===== src/rtl/boton_debounce_pkg.sv =====
// rtl/boton_debounce_pkg.sv - shared debounce FSM encoding and counter sizing
package boton_debounce_pkg;

    typedef enum logic [1:0] {
        IDLE    = 2'd0,
        CHK_ON  = 2'd1,
        ON      = 2'd2,
        CHK_OFF = 2'd3
    } estado_e;

    // Counter width is clog2 of the stability window, never below one bit.
    function automatic int cnt_width(input int n);
        return (n > 1) ? $clog2(n) : 1;
    endfunction

endpackage


===== src/rtl/debounce_canal.sv =====
// rtl/debounce_canal.sv - one button channel: 2-flop synchronizer, debounce FSM, stability counter
module debounce_canal
    import boton_debounce_pkg::*;
#(
    parameter int N_CICLOS = 500000
) (
    input  logic i_clock,
    input  logic i_reset,
    input  logic i_boton,
    output logic o_pulso,
    output logic o_nivel
);

    localparam int            CW      = cnt_width(N_CICLOS);
    localparam logic [CW-1:0] CNT_MAX = CW'(N_CICLOS - 1);

    logic          meta_q;
    logic          sync_q;
    estado_e       estado_q, estado_d;
    logic [CW-1:0] cnt_q, cnt_d;
    logic          pulso_q, pulso_d;
    logic          nivel_q, nivel_d;

    always_ff @(posedge i_clock or posedge i_reset) begin
        if (i_reset) begin
            meta_q <= 1'b0;
            sync_q <= 1'b0;
        end else begin
            meta_q <= i_boton;
            sync_q <= meta_q;
        end
    end

    always_ff @(posedge i_clock or posedge i_reset) begin
        if (i_reset) begin
            estado_q <= IDLE;
            cnt_q    <= '0;
            pulso_q  <= 1'b0;
            nivel_q  <= 1'b0;
        end else begin
            estado_q <= estado_d;
            cnt_q    <= cnt_d;
            pulso_q  <= pulso_d;
            nivel_q  <= nivel_d;
        end
    end

    always_comb begin
        estado_d = estado_q;
        cnt_d    = cnt_q;
        pulso_d  = 1'b0;
        case (estado_q)
            IDLE: begin
                if (sync_q) begin
                    estado_d = CHK_ON;
                    cnt_d    = '0;
                end
            end
            CHK_ON: begin
                if (!sync_q) begin
                    estado_d = IDLE;
                end else if (cnt_q == CNT_MAX) begin
                    estado_d = ON;
                    pulso_d  = 1'b1;
                end else begin
                    cnt_d = cnt_q + 1'b1;
                end
            end
            ON: begin
                if (!sync_q) begin
                    estado_d = CHK_OFF;
                    cnt_d    = '0;
                end
            end
            CHK_OFF: begin
                // A return to 1 is bounce on release: resume ON silently.
                if (sync_q) begin
                    estado_d = ON;
                end else if (cnt_q == CNT_MAX) begin
                    estado_d = IDLE;
                end else begin
                    cnt_d = cnt_q + 1'b1;
                end
            end
            default: begin
                estado_d = IDLE;
                cnt_d    = '0;
            end
        endcase
        nivel_d = (estado_d == ON) || (estado_d == CHK_OFF);
    end

    assign o_pulso = pulso_q;
    assign o_nivel = nivel_q;

endmodule


===== src/rtl/boton_debounce.sv =====
// rtl/boton_debounce.sv - N independent debounced push-button channels with press pulses
module boton_debounce
    import boton_debounce_pkg::*;
#(
    parameter int N_BOTONES = 3,
    parameter int N_CICLOS  = 500000
) (
    input  logic                 i_clock,
    input  logic                 i_reset,
    input  logic [N_BOTONES-1:0] i_boton,
    output logic [N_BOTONES-1:0] o_pulso,
    output logic [N_BOTONES-1:0] o_nivel
);

    for (genvar gi = 0; gi < N_BOTONES; gi++) begin : g_canal
        debounce_canal #(
            .N_CICLOS(N_CICLOS)
        ) u_canal (
            .i_clock(i_clock),
            .i_reset(i_reset),
            .i_boton(i_boton[gi]),
            .o_pulso(o_pulso[gi]),
            .o_nivel(o_nivel[gi])
        );
    end

endmodule


===== config.mk =====
export PLATFORM = asap7
export DESIGN_NAME = boton_debounce
export DESIGN_NICKNAME = d
export VERILOG_FILES = /design/src/rtl/boton_debounce_pkg.sv /design/src/rtl/debounce_canal.sv /design/src/rtl/boton_debounce.sv
export SDC_FILE = /design/constraint.sdc
export NUM_CORES = 1
export LEC_CHECK = 0
export BUFFER_PORTS_ARGS = -buffer_cell BUFx2_ASAP7_75t_R
export CORE_MARGIN = 1.5
export CORE_UTILIZATION = 55
export CORNER = BC
export CTS_CLUSTER_SIZE = 28
export DETAILED_ROUTE_END_ITERATION = 8
export PLACE_DENSITY = 0.8
export SLEW_MARGIN = 20
export SYNTH_ARGS = -nofsm -noshare
export SYNTH_HDL_FRONTEND = slang
export SYNTH_HIERARCHICAL = 1
export SYNTH_MINIMUM_KEEP_SIZE = 0
export SYNTH_SLANG_ARGS = --single-unit

===== constraint.sdc =====
# times in ps, capacitances in fF
create_clock -name i_clock -period 310 [get_ports i_clock]
set_input_delay 15.5 -clock i_clock [delete_from_list [all_inputs] [get_ports i_clock]]
set_output_delay 15.5 -clock i_clock [all_outputs]
set_load 3 [all_outputs]

# Word level (Yosys, flattened, before mapping)
# Cells that the tools add are included.
# op_classes
add_sub_neg,3
reduce_logical,9
mux,48
eq_ne,30
# ops
operator,n
19-bit 2-to-1 mux,15
19-bit case mux with 4 select lines,3
19-bit by 1-bit adder with 19-bit output (second input constant),3
19-bit == test (second input constant),3
2-bit 2-to-1 mux,18
2-bit == test (second input constant),12
2-bit case mux with 4 select lines,3
2-bit by 1-bit != test with 1-bit output (second input constant),6
2-bit != test (second input constant),6
4-bit AND reduction,3
1-bit 2-to-1 mux,9
2-bit by 1-bit == test with 1-bit output (second input constant),3
2-bit logical NOT,3
1-bit logical OR,3
# word_totals
register_bits,75
input_bits,5
elab_cells,108
output_inout_bits,6

# Longest topological paths before layout
# Gate-level depths: netlist of run 1.
# logic_depth
ltp_word,6
mapped_depth,7

# By module
# The synthesis of run 1 kept the hierarchy.
# modules_own_cells
mod,n_inst,cells_per_inst,area_per_inst_um2,seq_area_each_um2
debounce_canal (g_canal[0].u_canal ...),2,140,19.770,9.098
debounce_canal (g_canal[2].u_canal),1,170,22.847,9.098

# Worst setup path after synthesis of run 1
# No wires, ideal clock.
# synth_path
path_kind,reg2reg
start,register g_canal[2].u_canal.cnt_q[2]
end,register g_canal[2].u_canal.cnt_q[15]
synth_period_minus_slack_ps,225.9
required_time_ps,294.6
stages_incl_launch_ff,7
path_slack_ps,84.1
t_arrival_ps,210.5
path_cell_list,DFFASRHQNx1 OR5x1 OR4x1 BUFx6f OR5x1 OA31x2 AOI211x1
# synth_via
elab_chain_len,4
# synth_rtl
element,line,source
start: declaration,debounce_canal.sv:20,"logic [CW-1:0] cnt_q, cnt_d;"
start signal: assignment,debounce_canal.sv:42,cnt_q <= cnt_d;
19-bit by 1-bit adder with 19-bit output / 19-bit == test (equally long branches),n/a,
19-bit 2-to-1 mux *,"debounce_canal.sv:62, debounce_canal.sv:79",
19-bit 2-to-1 mux (on tied branches),"debounce_canal.sv:77, debounce_canal.sv:60",
19-bit case mux with 4 select lines *,debounce_canal.sv:52,case (estado_q)
# Mark *: on every way between the ends. The rest lies on a longest branch, timed or not. The select of a mux whose other input is x is not followed.
# A chain may end at the register's enable or synchronous reset.

# Worst setup path in the final report of run 1
# layout_path
start,register g_canal[2].u_canal.cnt_q[0]
end,register g_canal[2].u_canal.cnt_q[15]
# The elaborated chain is that of the path after synthesis.

==> impl_metrics.csv, run 1 <==
group,metric,value,unit
status,status,"completed",
power,ir_drop,5.27,mV
power,p_seq_share,45.8,%
finish,num_antenna_cells,0,
drt,drtIter0Drc,176,
timing,finalCritPeriodShare,80.4,%
grt,first_global_vias,4034,
floorplanning,pin_count,11,
floorplanning,coreArea,112,um2
cts,htree_levels,3,
yosys,synth.top_cell.area_share,43.7,%
floorplanning,initial_core_util,55.7,%
drt,avgRoutedWirePerCell,1.78,um
cts,clock_path_buffers,2,
power,p_per_area,9320,nW/um2
power,p_leak,29.8,nW
yosys,syn-mean-instance-area,0.139,um2
cts,ctsRootBufferMaster,"BUFx4",
yosys,synth_xor_xnor_area_share,2.06,%
setup_path,cp_top_family,"simple AND/OR/NAND/NOR gates",
finish,fin_util,61.3,%
drt,routed_wl,1080,um
setup_path,cpPeakStageDelay,64,ps
timing,relSlewSlack,53.6,%
power,finalPower,640,uW
setup_path,r2r_setup_slack,61,ps
yosys,synth_comb_area_leader,"simple AND/OR/NAND/NOR gates",
grt,overflow,0,
setup_path,cp_slowest_cell,"DFFASRHQNx1",
cts,cts_setup_buffers,0,
drt,first_pass_iters,3,
cts,cts_resized,0,
timing,fmax,4010,MHz
grt,grt_max_degree,25,
floorplanning,dieArea,186,um2
setup_path,cp-start-kind,"register",
setup_path,cp_num_cells,5,
floorplanning,dieWidth,13.7,um
grt,grt_pass1_wl,1810,um
floorplanning,fp-row-count,39,
yosys,yosys.area_share.simple,28.8,%
yosys,synth.area.top_cells,"DFFASRHQNx1 44%, OR4x1 6.2%, INVx1 5.3%",
yosys,syn-instance-count,450,
drt,drc_errors,0,
worst_hold_path,hold_path_depth,4,
finish,area_growth,10.0,%
setup_path,critPathMaxFanout,9,
drt,dr_total_vias,4460,
timing,clock_skew,3.36,ps
timing,tns,0,ps
yosys,synthArstFlopShare,100,%
timing,rsz0062_at_grt,"no",
finish,fin_cells,608,
setup_path,crit_start,"g_canal[2].u_canal/cnt_q[0]",
power,internal_power,417,uW
setup_path,r2r-start,"g_canal[2].u_canal/cnt_q[0]",
setup_path,path_cells,"OR5x1, OR4x1, OR5x1, OA31x2, AOI211x1",
yosys,synth_cell_types,35,
power,power_frac_comb,16.8,%
finish,layout-drive-gt1-share,16.2,%
worst_hold_path,hp-start,"i_boton[2]",
timing,tightest_slew,149,ps
setup_path,end_kind,"register",
setup_path,path_class,"reg2reg",
finish,final_nets,530,
job,drv_cap,0,
floorplanning,chipHeight,13.7,um
setup_path,path_common_cell,"OR5x1",
timing,finalCriticalPeriod,249,ps
yosys,ys_ff_latch,72,
yosys,synth_compound_gate_area_share,16.2,%
drt,antenna_left,0,
worst_hold_path,hold_path.class,"in2reg",
setup_path,r2r.worst_path.cells,5,
power,p_sw_share,34.9,%
placed_design,dp.cells,582,
placed_design,gp_routability_congestion,0.537,
cts,tritoncts,"built",
setup_path,required,343,ps
grt,grtUsageTotal,7.44,%
placed_design,dpl.hpwl,774,um
yosys,synthAdderAreaFrac,0,%
setup_path,cp.arrival,282,ps
yosys,synth_area,62.4,um2
yosys,yosys_warnings,35,
cts,clock-sinks,72,
drt,vias_per_cell,7.34,
setup_path,crit_buf_inv,0,
yosys,dominantRegCellSynth,"DFFASRHQNx1",
yosys,ys_seq_area_share,43.7,%
timing,finalSetupViolCount,0,
timing,hold_viol,0,
yosys,yosysTopAreaCell,"DFFASRHQNx1",
finish,fillerInstances,543,
power,clock_power_share,37.4,%
timing,drv_slew,0,
placed_design,io_buffer_count,10,
power,p_switching,223,uW
worst_hold_path,holdPathEnd,"g_canal[2].u_canal/meta_q",
cts,clkLatencyLatePin,48,ps
cts,cts_buffers,9,
setup_path,rr_endpoint,"g_canal[2].u_canal/cnt_q[15]",
cts,clk_pin_slew_worst_paths,16,ps
==> layout make-up <==
cell class	count	area (um2)	share of cell area, %
tap	78	2.27	3.31
clock inverter	2	0.146	0.212
tie	72	3.15	4.59
inverter	76	3.32	4.84
sequential	72	27.3	39.8
timing repair buffer	21	1.55	2.25
clock buffer	14	1.55	2.25
multi-input combinational	273	29.3	42.8
==> state kept, by name, summed over array words and instances, names as in the netlist <==
signal	cells
g_canal.u_canal/cnt_q	57
g_canal.u_canal/estado_q	6
g_canal.u_canal/meta_q	3
g_canal.u_canal/o_pulso	3
g_canal.u_canal/sync_q	3
==> layout by cell type (no fill, tap or decap), types with 2 or more instances in the layout <==
cell,n
OA21x2,13
DFFASRHQNx1,72
AO22x1,6
AO31x2,3
OAI21x1,21
AO32x1,2
OR5x1,20
BUFx2,23
TIEHIx1,72
AND3x2,3
OR2x2,7
AND2x4,2
AND3x1,21
OR3x1,24
NOR2x1,14
AO21x1,16
OA31x2,3
BUFx4,9
AND5x1,9
NAND2x1,23
XOR2x2,5
INVx1,76
OAI22x1,2
AND4x1,8
AND2x2,7
XNOR2x2,3
AOI21x1,10
OR4x1,38
AO221x1,3
NAND3x1,4
INVx3,2
OR5x2,2
AOI211x1,3
==> what timing repair did <==
item / 4_1_cts / 5_1_grt
setup endpoints to repair: 0 / 0
endpoints found under the hold margin: 3 / 1
hold buffers: 9 / 1
==> cells by family (layout without fill, tap and decap cells) <==
group / count (synthesis) / count (layout)
xor gates and xnor gates: 8 / 8
other: 3 / 72
AOI/OAI and AO/OA: 83 / 83
DFF: 72 / 72
and+or+nand+nor: 182 / 182
buffers and inverters: 102 / 113
==> cell usage after synthesis, drive strengths merged, types with 3 or more instances <==
| cell | n |
|---|---|
| DFFASRHQN | 72 |
| AO31 | 3 |
| NAND3 | 4 |
| AOI211 | 3 |
| INV | 76 |
| XNOR2 | 3 |
| NOR2 | 14 |
| AO21 | 16 |
| AND2 | 9 |
| AND4 | 8 |
| OA21 | 13 |
| OA31 | 3 |
| OR2 | 7 |
| OR4 | 38 |
| BUF | 26 |
| AND3 | 24 |
| AOI21 | 10 |
| AO221 | 3 |
| AO22 | 6 |
| NAND2 | 23 |
| OAI21 | 21 |
| OR5 | 22 |
| AND5 | 9 |
| TIEHI | 3 |
| OR3 | 24 |
| XOR2 | 5 |
==> stage by stage <==
| step | instance area (um2) | setup WS [ps] | hold slack, ps |
|---|---|---|---|
| CTS | 68.6 | 63.5 | 0.230 |
| global placement | 66.2 | 69.7 | 16.6 |
| global route | 68.6 | 54.5 | 0.131 |
| detailed placement | 66.2 | 66.7 | 16.6 |
| floorplan | 65.4 | 84.1 | 5.53 |
| finish | 68.6 | 60.9 | 1.78 |
==> worst reg2reg max path, stage delays in order, from the launching register on <==
cell and delay [ps]:
DFFASRHQNx1 64, OR5x1 49, OR4x1 50, OR5x1 43, OA31x2 20, AOI211x1 10
==> how the worst max path moves through the flow <==
stage | endpoint | slack, ps
final | g_canal[2].u_canal/cnt_q[15] | 61
after global placement | g_canal[2].u_canal/cnt_q[9] | 70
after detailed placement | g_canal[2].u_canal/cnt_q[15] | 67
after CTS | g_canal[2].u_canal/cnt_q[15] | 63
after global routing | g_canal[2].u_canal/cnt_q[15] | 54
after floorplan | g_canal[2].u_canal/cnt_q[15] | 84
==> power groups by stage <==
stage               Clock, mW  Sequential, mW  Combinational [mW]
floorplan                   0           0.283               0.119
global placement            0           0.298               0.101
detailed placement          0           0.299               0.104
CTS                     0.243           0.293               0.107
global route            0.254           0.295               0.114
finish                  0.239           0.293               0.107
==> routing by layer <==
| layer | wire [um] | global-route usage, % |
|---|---|---|
| M2 | 392 | 16.5 |
| M3 | 578 | 15.7 |
| M4 | 91 | 2.14 |
| M5 | 18 | 1.83 |
| M6 | 0 | 0 |
| M7 | 0 | 0 |
(Power assumes the default switching activity.)
==> run 2, diff against run 1 <==
Clock period 310 ps to 230 ps, I/O delays scaled along.
==> impl_metrics.csv, run 2 (synthesized netlist as in run 1, its figures left out) <==
group,metric,value,unit
setup_path,r2r-start,"g_canal[2].u_canal/cnt_q[7]",
finish,layout-drive-gt1-share,23.1,%
timing,tightest_slew,149,ps
setup_path,end_kind,"register",
timing,tns,0,ps
drt,antenna_left,0,
drt,avgRoutedWirePerCell,1.75,um
placed_design,gp_routability_congestion,0.542,
floorplanning,dieWidth,13.7,um
power,p_per_area,12700,nW/um2
job,drv_cap,0,
setup_path,rr_endpoint,"g_canal[2].u_canal/cnt_q[17]",
setup_path,critPathMaxFanout,8,
cts,cts_buffers,9,
finish,final_nets,577,
placed_design,dpl.hpwl,852,um
status,status,"completed",
cts,tritoncts,"built",
timing,hold_ws,1.28,ps
setup_path,required,264,ps
timing,fmax,4580,MHz
cts,clk_pin_slew_worst_paths,19,ps
cts,clock-sinks,72,
grt,first_global_vias,4271,
drt,drtIter0Drc,119,
timing,hold_viol,0,
grt,grt_max_degree,25,
cts,clkLatencyLatePin,48,ps
floorplanning,initial_core_util,55.7,%
floorplanning,dieArea,186,um2
timing,finalCritPeriodShare,95.0,%
drt,routed_wl,1150,um
finish,fin_cells,655,
setup_path,r2r_setup_slack,12,ps
drt,wl_m2,411,um
drt,m4_length,105,um
cts,htree_levels,3,
floorplanning,pin_count,11,
drt,dr_total_vias,4671,
timing,clock_skew,3.26,ps
floorplanning,chipHeight,13.7,um
finish,area_growth,17.0,%
timing,finalSetupViolCount,0,
placed_design,io_buffer_count,10,
finish,mostFrequentLayoutCells,"76 x INVx1, 72 x DFFASRHQNx1, 72 x TIEHIx1",
floorplanning,fp-row-count,39,
finish,fin_area,73.0,um2
timing,drv_slew,0,
power,ir_drop,6.46,mV
timing,relSlewSlack,53.5,%
cts,cts_resized,0,
timing,finalCriticalPeriod,218,ps
setup_path,crit_start,"g_canal[2].u_canal/cnt_q[7]",
setup_path,cp-start-kind,"register",
finish,num_antenna_cells,0,
drt,first_pass_iters,4,
power,p_leak,36.2,nW
floorplanning,coreArea,112,um2
worst_hold_path,hold_path.class,"in2async",
drt,dr_wl_m3,610,um
placed_design,place_area,70.3,um2
drt,drc_errors,0,
cts,ctsRootBufferMaster,"BUFx4",
setup_path,cp.arrival,253,ps
grt,grtUsageTotal,7.92,%
finish,largest_register_ffs,57,
finish,fillerInstances,557,
finish,regMostFlops,"g_canal.u_canal/cnt_q",
power,finalPower,928,uW
setup_path,r2r.worst_path.cells,6,
drt,vias_per_cell,7.13,
grt,grt_pass1_wl,1920,um
timing,rsz0062_at_grt,"no",
cts,clock_path_buffers,2,
grt,overflow,0,
finish,final_common_cell,"INVx1",
setup_path,path_class,"reg2reg",
finish,reg.largest.list,"g_canal.u_canal/cnt_q: 57 flops, g_canal.u_canal/estado_q: 6 flops",
placed_design,dp.cells,627,
## run 2: cell count changes in the layout (fill, tap and decap cells not counted), sizes merged
cell  previous run  this run
INV             78        81
BUF             35        79
## run 2: what timing repair did
action	4_1_cts	5_1_grt
endpoints found under the hold margin	3	0
setup buffers	0	0
setup endpoints to repair	0	0
hold buffers	12	0
## run 2: final cells by class
cell class / instances / area [um2] / area share (%)
multi-input combinational: 273 / 29.3 / 40.2
sequential: 72 / 27.3 / 37.4
timing repair buffer: 68 / 5.74 / 7.87
inverter: 76 / 3.32 / 4.56
tie: 72 / 3.15 / 4.32
tap: 78 / 2.27 / 3.12
clock buffer: 11 / 1.39 / 1.90
clock inverter: 5 / 0.452 / 0.619
## run 2: metal layers
metal  up-vias  part of all wire (%)  global-route usage (%)
M1        1768                     -                       -
M2        2591                    36                    17.6
M3         293                    53                    16.7
M4          19                   9.2                    1.84
M5           0                   1.7                    2.36
M6           0                     0                       0
M7           -                     0                       0
## run 2: critical path: stages, from the launching register on
cell and delay [ps]:
DFFASRHQNx1 61, OR4x1 31, OR4x1 37, BUFx3 22, NOR2x1 16, AO31x2 17, AND3x1 18
## run 2: metrics by stage
step           setup slack (ps)  utilization, %
2_1_floorplan              4.13               -
3_3_place_gp               17.6            62.7
3_5_place_dp               15.7            62.7
4_1_cts                    12.3            65.1
5_1_grt                    6.56            65.1
6_report                   11.5            65.1
## run 2: how the worst max path moves through the flow
stage                                   end  slack (ps)  cells past startpoint
2_1_floorplan  g_canal[2].u_canal/cnt_q[15]           4                      6
3_3_place_gp   g_canal[2].u_canal/cnt_q[17]          18                      6
3_5_place_dp   g_canal[2].u_canal/cnt_q[16]          16                      6
4_1_cts        g_canal[2].u_canal/cnt_q[17]          12                      6
5_1_grt        g_canal[2].u_canal/cnt_q[17]           7                      6
6_report       g_canal[2].u_canal/cnt_q[17]          12                      6
## run 2: where the power goes
| group | leakage, nW | switching (mW) | internal [mW] | total [mW] |
|---|---|---|---|---|
| clock network | 1.48 | 0.185 | 0.166 | 0.351 |
| logic | 27.3 | 0.127 | 0.0894 | 0.216 |
| registers | 7.44 | 0.0233 | 0.338 | 0.361 |
| total | 36.2 | 0.335 | 0.593 | 0.928 |
==> run 3, diff against run 2 <==
Settings changed: CORE_UTILIZATION 55 to 62, PLACE_DENSITY 0.8 to 0.87.
==> impl_metrics.csv, run 3 (synthesized netlist as in run 1, its figures left out) <==
group,metric,value,unit
cts,cts_setup_buffers,0,
timing,tns,0,ps
floorplanning,coreArea,97.1,um2
finish,fin_area,72.3,um2
finish,final_common_cell,"INVx1",
finish,reg.largest.list,"g_canal.u_canal/cnt_q: 57 flops, g_canal.u_canal/estado_q: 6 flops",
finish,final_nets,574,
finish,regMostFlops,"g_canal.u_canal/cnt_q",
grt,grtUsageTotal,8.63,%
drt,drtIter0Drc,137,
grt,grt_max_degree,25,
setup_path,path_class,"reg2reg",
placed_design,dpl.hpwl,837,um
cts,cts_buffers,9,
setup_path,cp-start-kind,"register",
timing,finalCritPeriodShare,96.7,%
floorplanning,initial_core_util,64.2,%
job,drv_cap,0,
setup_path,r2r-start,"g_canal[2].u_canal/cnt_q[4]",
timing,finalCriticalPeriod,222,ps
floorplanning,dieWidth,13.0,um
timing,drv_slew,0,
cts,clkLatencyLatePin,46,ps
power,p_leak,35.5,nW
grt,first_global_vias,4302,
drt,first_pass_iters,4,
timing,rsz0062_at_grt,"no",
power,p_per_area,12600,nW/um2
drt,dr_total_vias,4664,
cts,clock_path_buffers,2,
timing,fmax,4500,MHz
setup_path,r2r.worst_path.cells,6,
power,ir_drop,5.71,mV
timing,clock_skew,4.44,ps
drt,routed_wl,1150,um
floorplanning,fp-row-count,36,
finish,mostFrequentLayoutCells,"76 x INVx1, 72 x DFFASRHQNx1, 72 x TIEHIx1",
floorplanning,chipHeight,13.0,um
finish,layout-drive-gt1-share,22.8,%
setup_path,cp.arrival,255,ps
floorplanning,pin_count,11,
placed_design,place_area,69.8,um2
drt,drc_errors,0,
drt,avgRoutedWirePerCell,1.78,um
setup_path,end_kind,"register",
timing,tightest_slew,148,ps
worst_hold_path,hold_path.class,"in2async",
setup_path,r2r_setup_slack,8,ps
placed_design,io_buffer_count,10,
cts,clock-sinks,72,
floorplanning,dieArea,170,um2
finish,fillerInstances,485,
timing,finalSetupViolCount,0,
finish,largest_register_ffs,57,
drt,vias_per_cell,7.22,
setup_path,rr_endpoint,"g_canal[2].u_canal/cnt_q[17]",
grt,grt_pass1_wl,1930,um
cts,clk_pin_slew_worst_paths,26,ps
status,status,"completed",
placed_design,gp_routability_congestion,0.570,
finish,num_antenna_cells,0,
cts,ctsRootBufferMaster,"BUFx2",
setup_path,required,262,ps
cts,htree_levels,3,
grt,overflow,0,
timing,relSlewSlack,53.7,%
finish,area_growth,16.0,%
drt,antenna_left,0,
cts,tritoncts,"built",
setup_path,critPathMaxFanout,7,
timing,hold_viol,0,
## run 3: cell types whose count changed in the layout (fill, tap and decap cells not counted), sizes merged
cell,delta
INV,-4
BUF,+1
## run 3: power breakdown
group | switching (mW) | internal, mW
sequential | 0.0221 | 0.337
clock | 0.164 | 0.163
combinational | 0.129 | 0.0938
total | 0.315 | 0.593
## run 3: worst max-delay path, cell delays in order (launching register included)
cell         delay, ps
DFFASRHQNx1         47
OR5x1               47
OR4x2               44
BUFx3               19
NOR2x1              16
AO31x2              17
AND3x1              18
## run 3: timing repair
item | 4_1_cts | 5_1_grt
endpoints found under the setup margin | 0 | 1
endpoints found under the hold margin | 3 | 0
hold buffers | 12 | 0
resized for setup | 0 | 1
## run 3: layout make-up
type / count / area (um2) / share of cell area, %
multi-input cells: 273 / 29.4 / 40.6
flip-flops and latches: 72 / 27.3 / 37.7
repair buffers: 65 / 5.42 / 7.50
inverters: 76 / 3.32 / 4.59
tie cells: 72 / 3.15 / 4.35
well taps: 72 / 2.10 / 2.90
clock buffers: 15 / 1.62 / 2.24
clock inverters: 1 / 0.0729 / 0.101
## run 3: metal layers
metal  part of all wire (%)  wire length, um  global-route usage, %
M6                        0                0                      0
M4                      9.8              113                   2.02
M3                       55              628                   19.1
M2                       34              390                   18.9
M5                      1.6               19                   1.71
M7                        0                0                      0
## run 3: worst max-delay path by stage
stage / start / endpoint / slack [ps] / depth (start not counted)
global placement: g_canal[2].u_canal/cnt_q[4] / g_canal[2].u_canal/cnt_q[16] / 15 / 6
floorplan: g_canal[2].u_canal/cnt_q[2] / g_canal[2].u_canal/cnt_q[15] / 4 / 6
detailed placement: g_canal[2].u_canal/cnt_q[4] / g_canal[2].u_canal/cnt_q[17] / 10 / 6
global route: g_canal[2].u_canal/cnt_q[4] / g_canal[2].u_canal/cnt_q[17] / 1 / 6
finish: g_canal[2].u_canal/cnt_q[4] / g_canal[2].u_canal/cnt_q[17] / 8 / 6
CTS: g_canal[2].u_canal/cnt_q[4] / g_canal[2].u_canal/cnt_q[17] / 4 / 6
## run 3: metrics by stage
step                hold slack, ps  cells  setup slack [ps]  util (%)  total power [mW]
floorplan                     1.53    519              4.13         -             0.542
global route                  2.46    646              1.13      74.5             0.937
finish                        1.18    646              7.58      74.5             0.909
global placement              12.5    618              14.8      71.8             0.579
CTS                           1.59    646              4.45      74.5             0.907
detailed placement            12.6    618              10.5      71.8             0.585
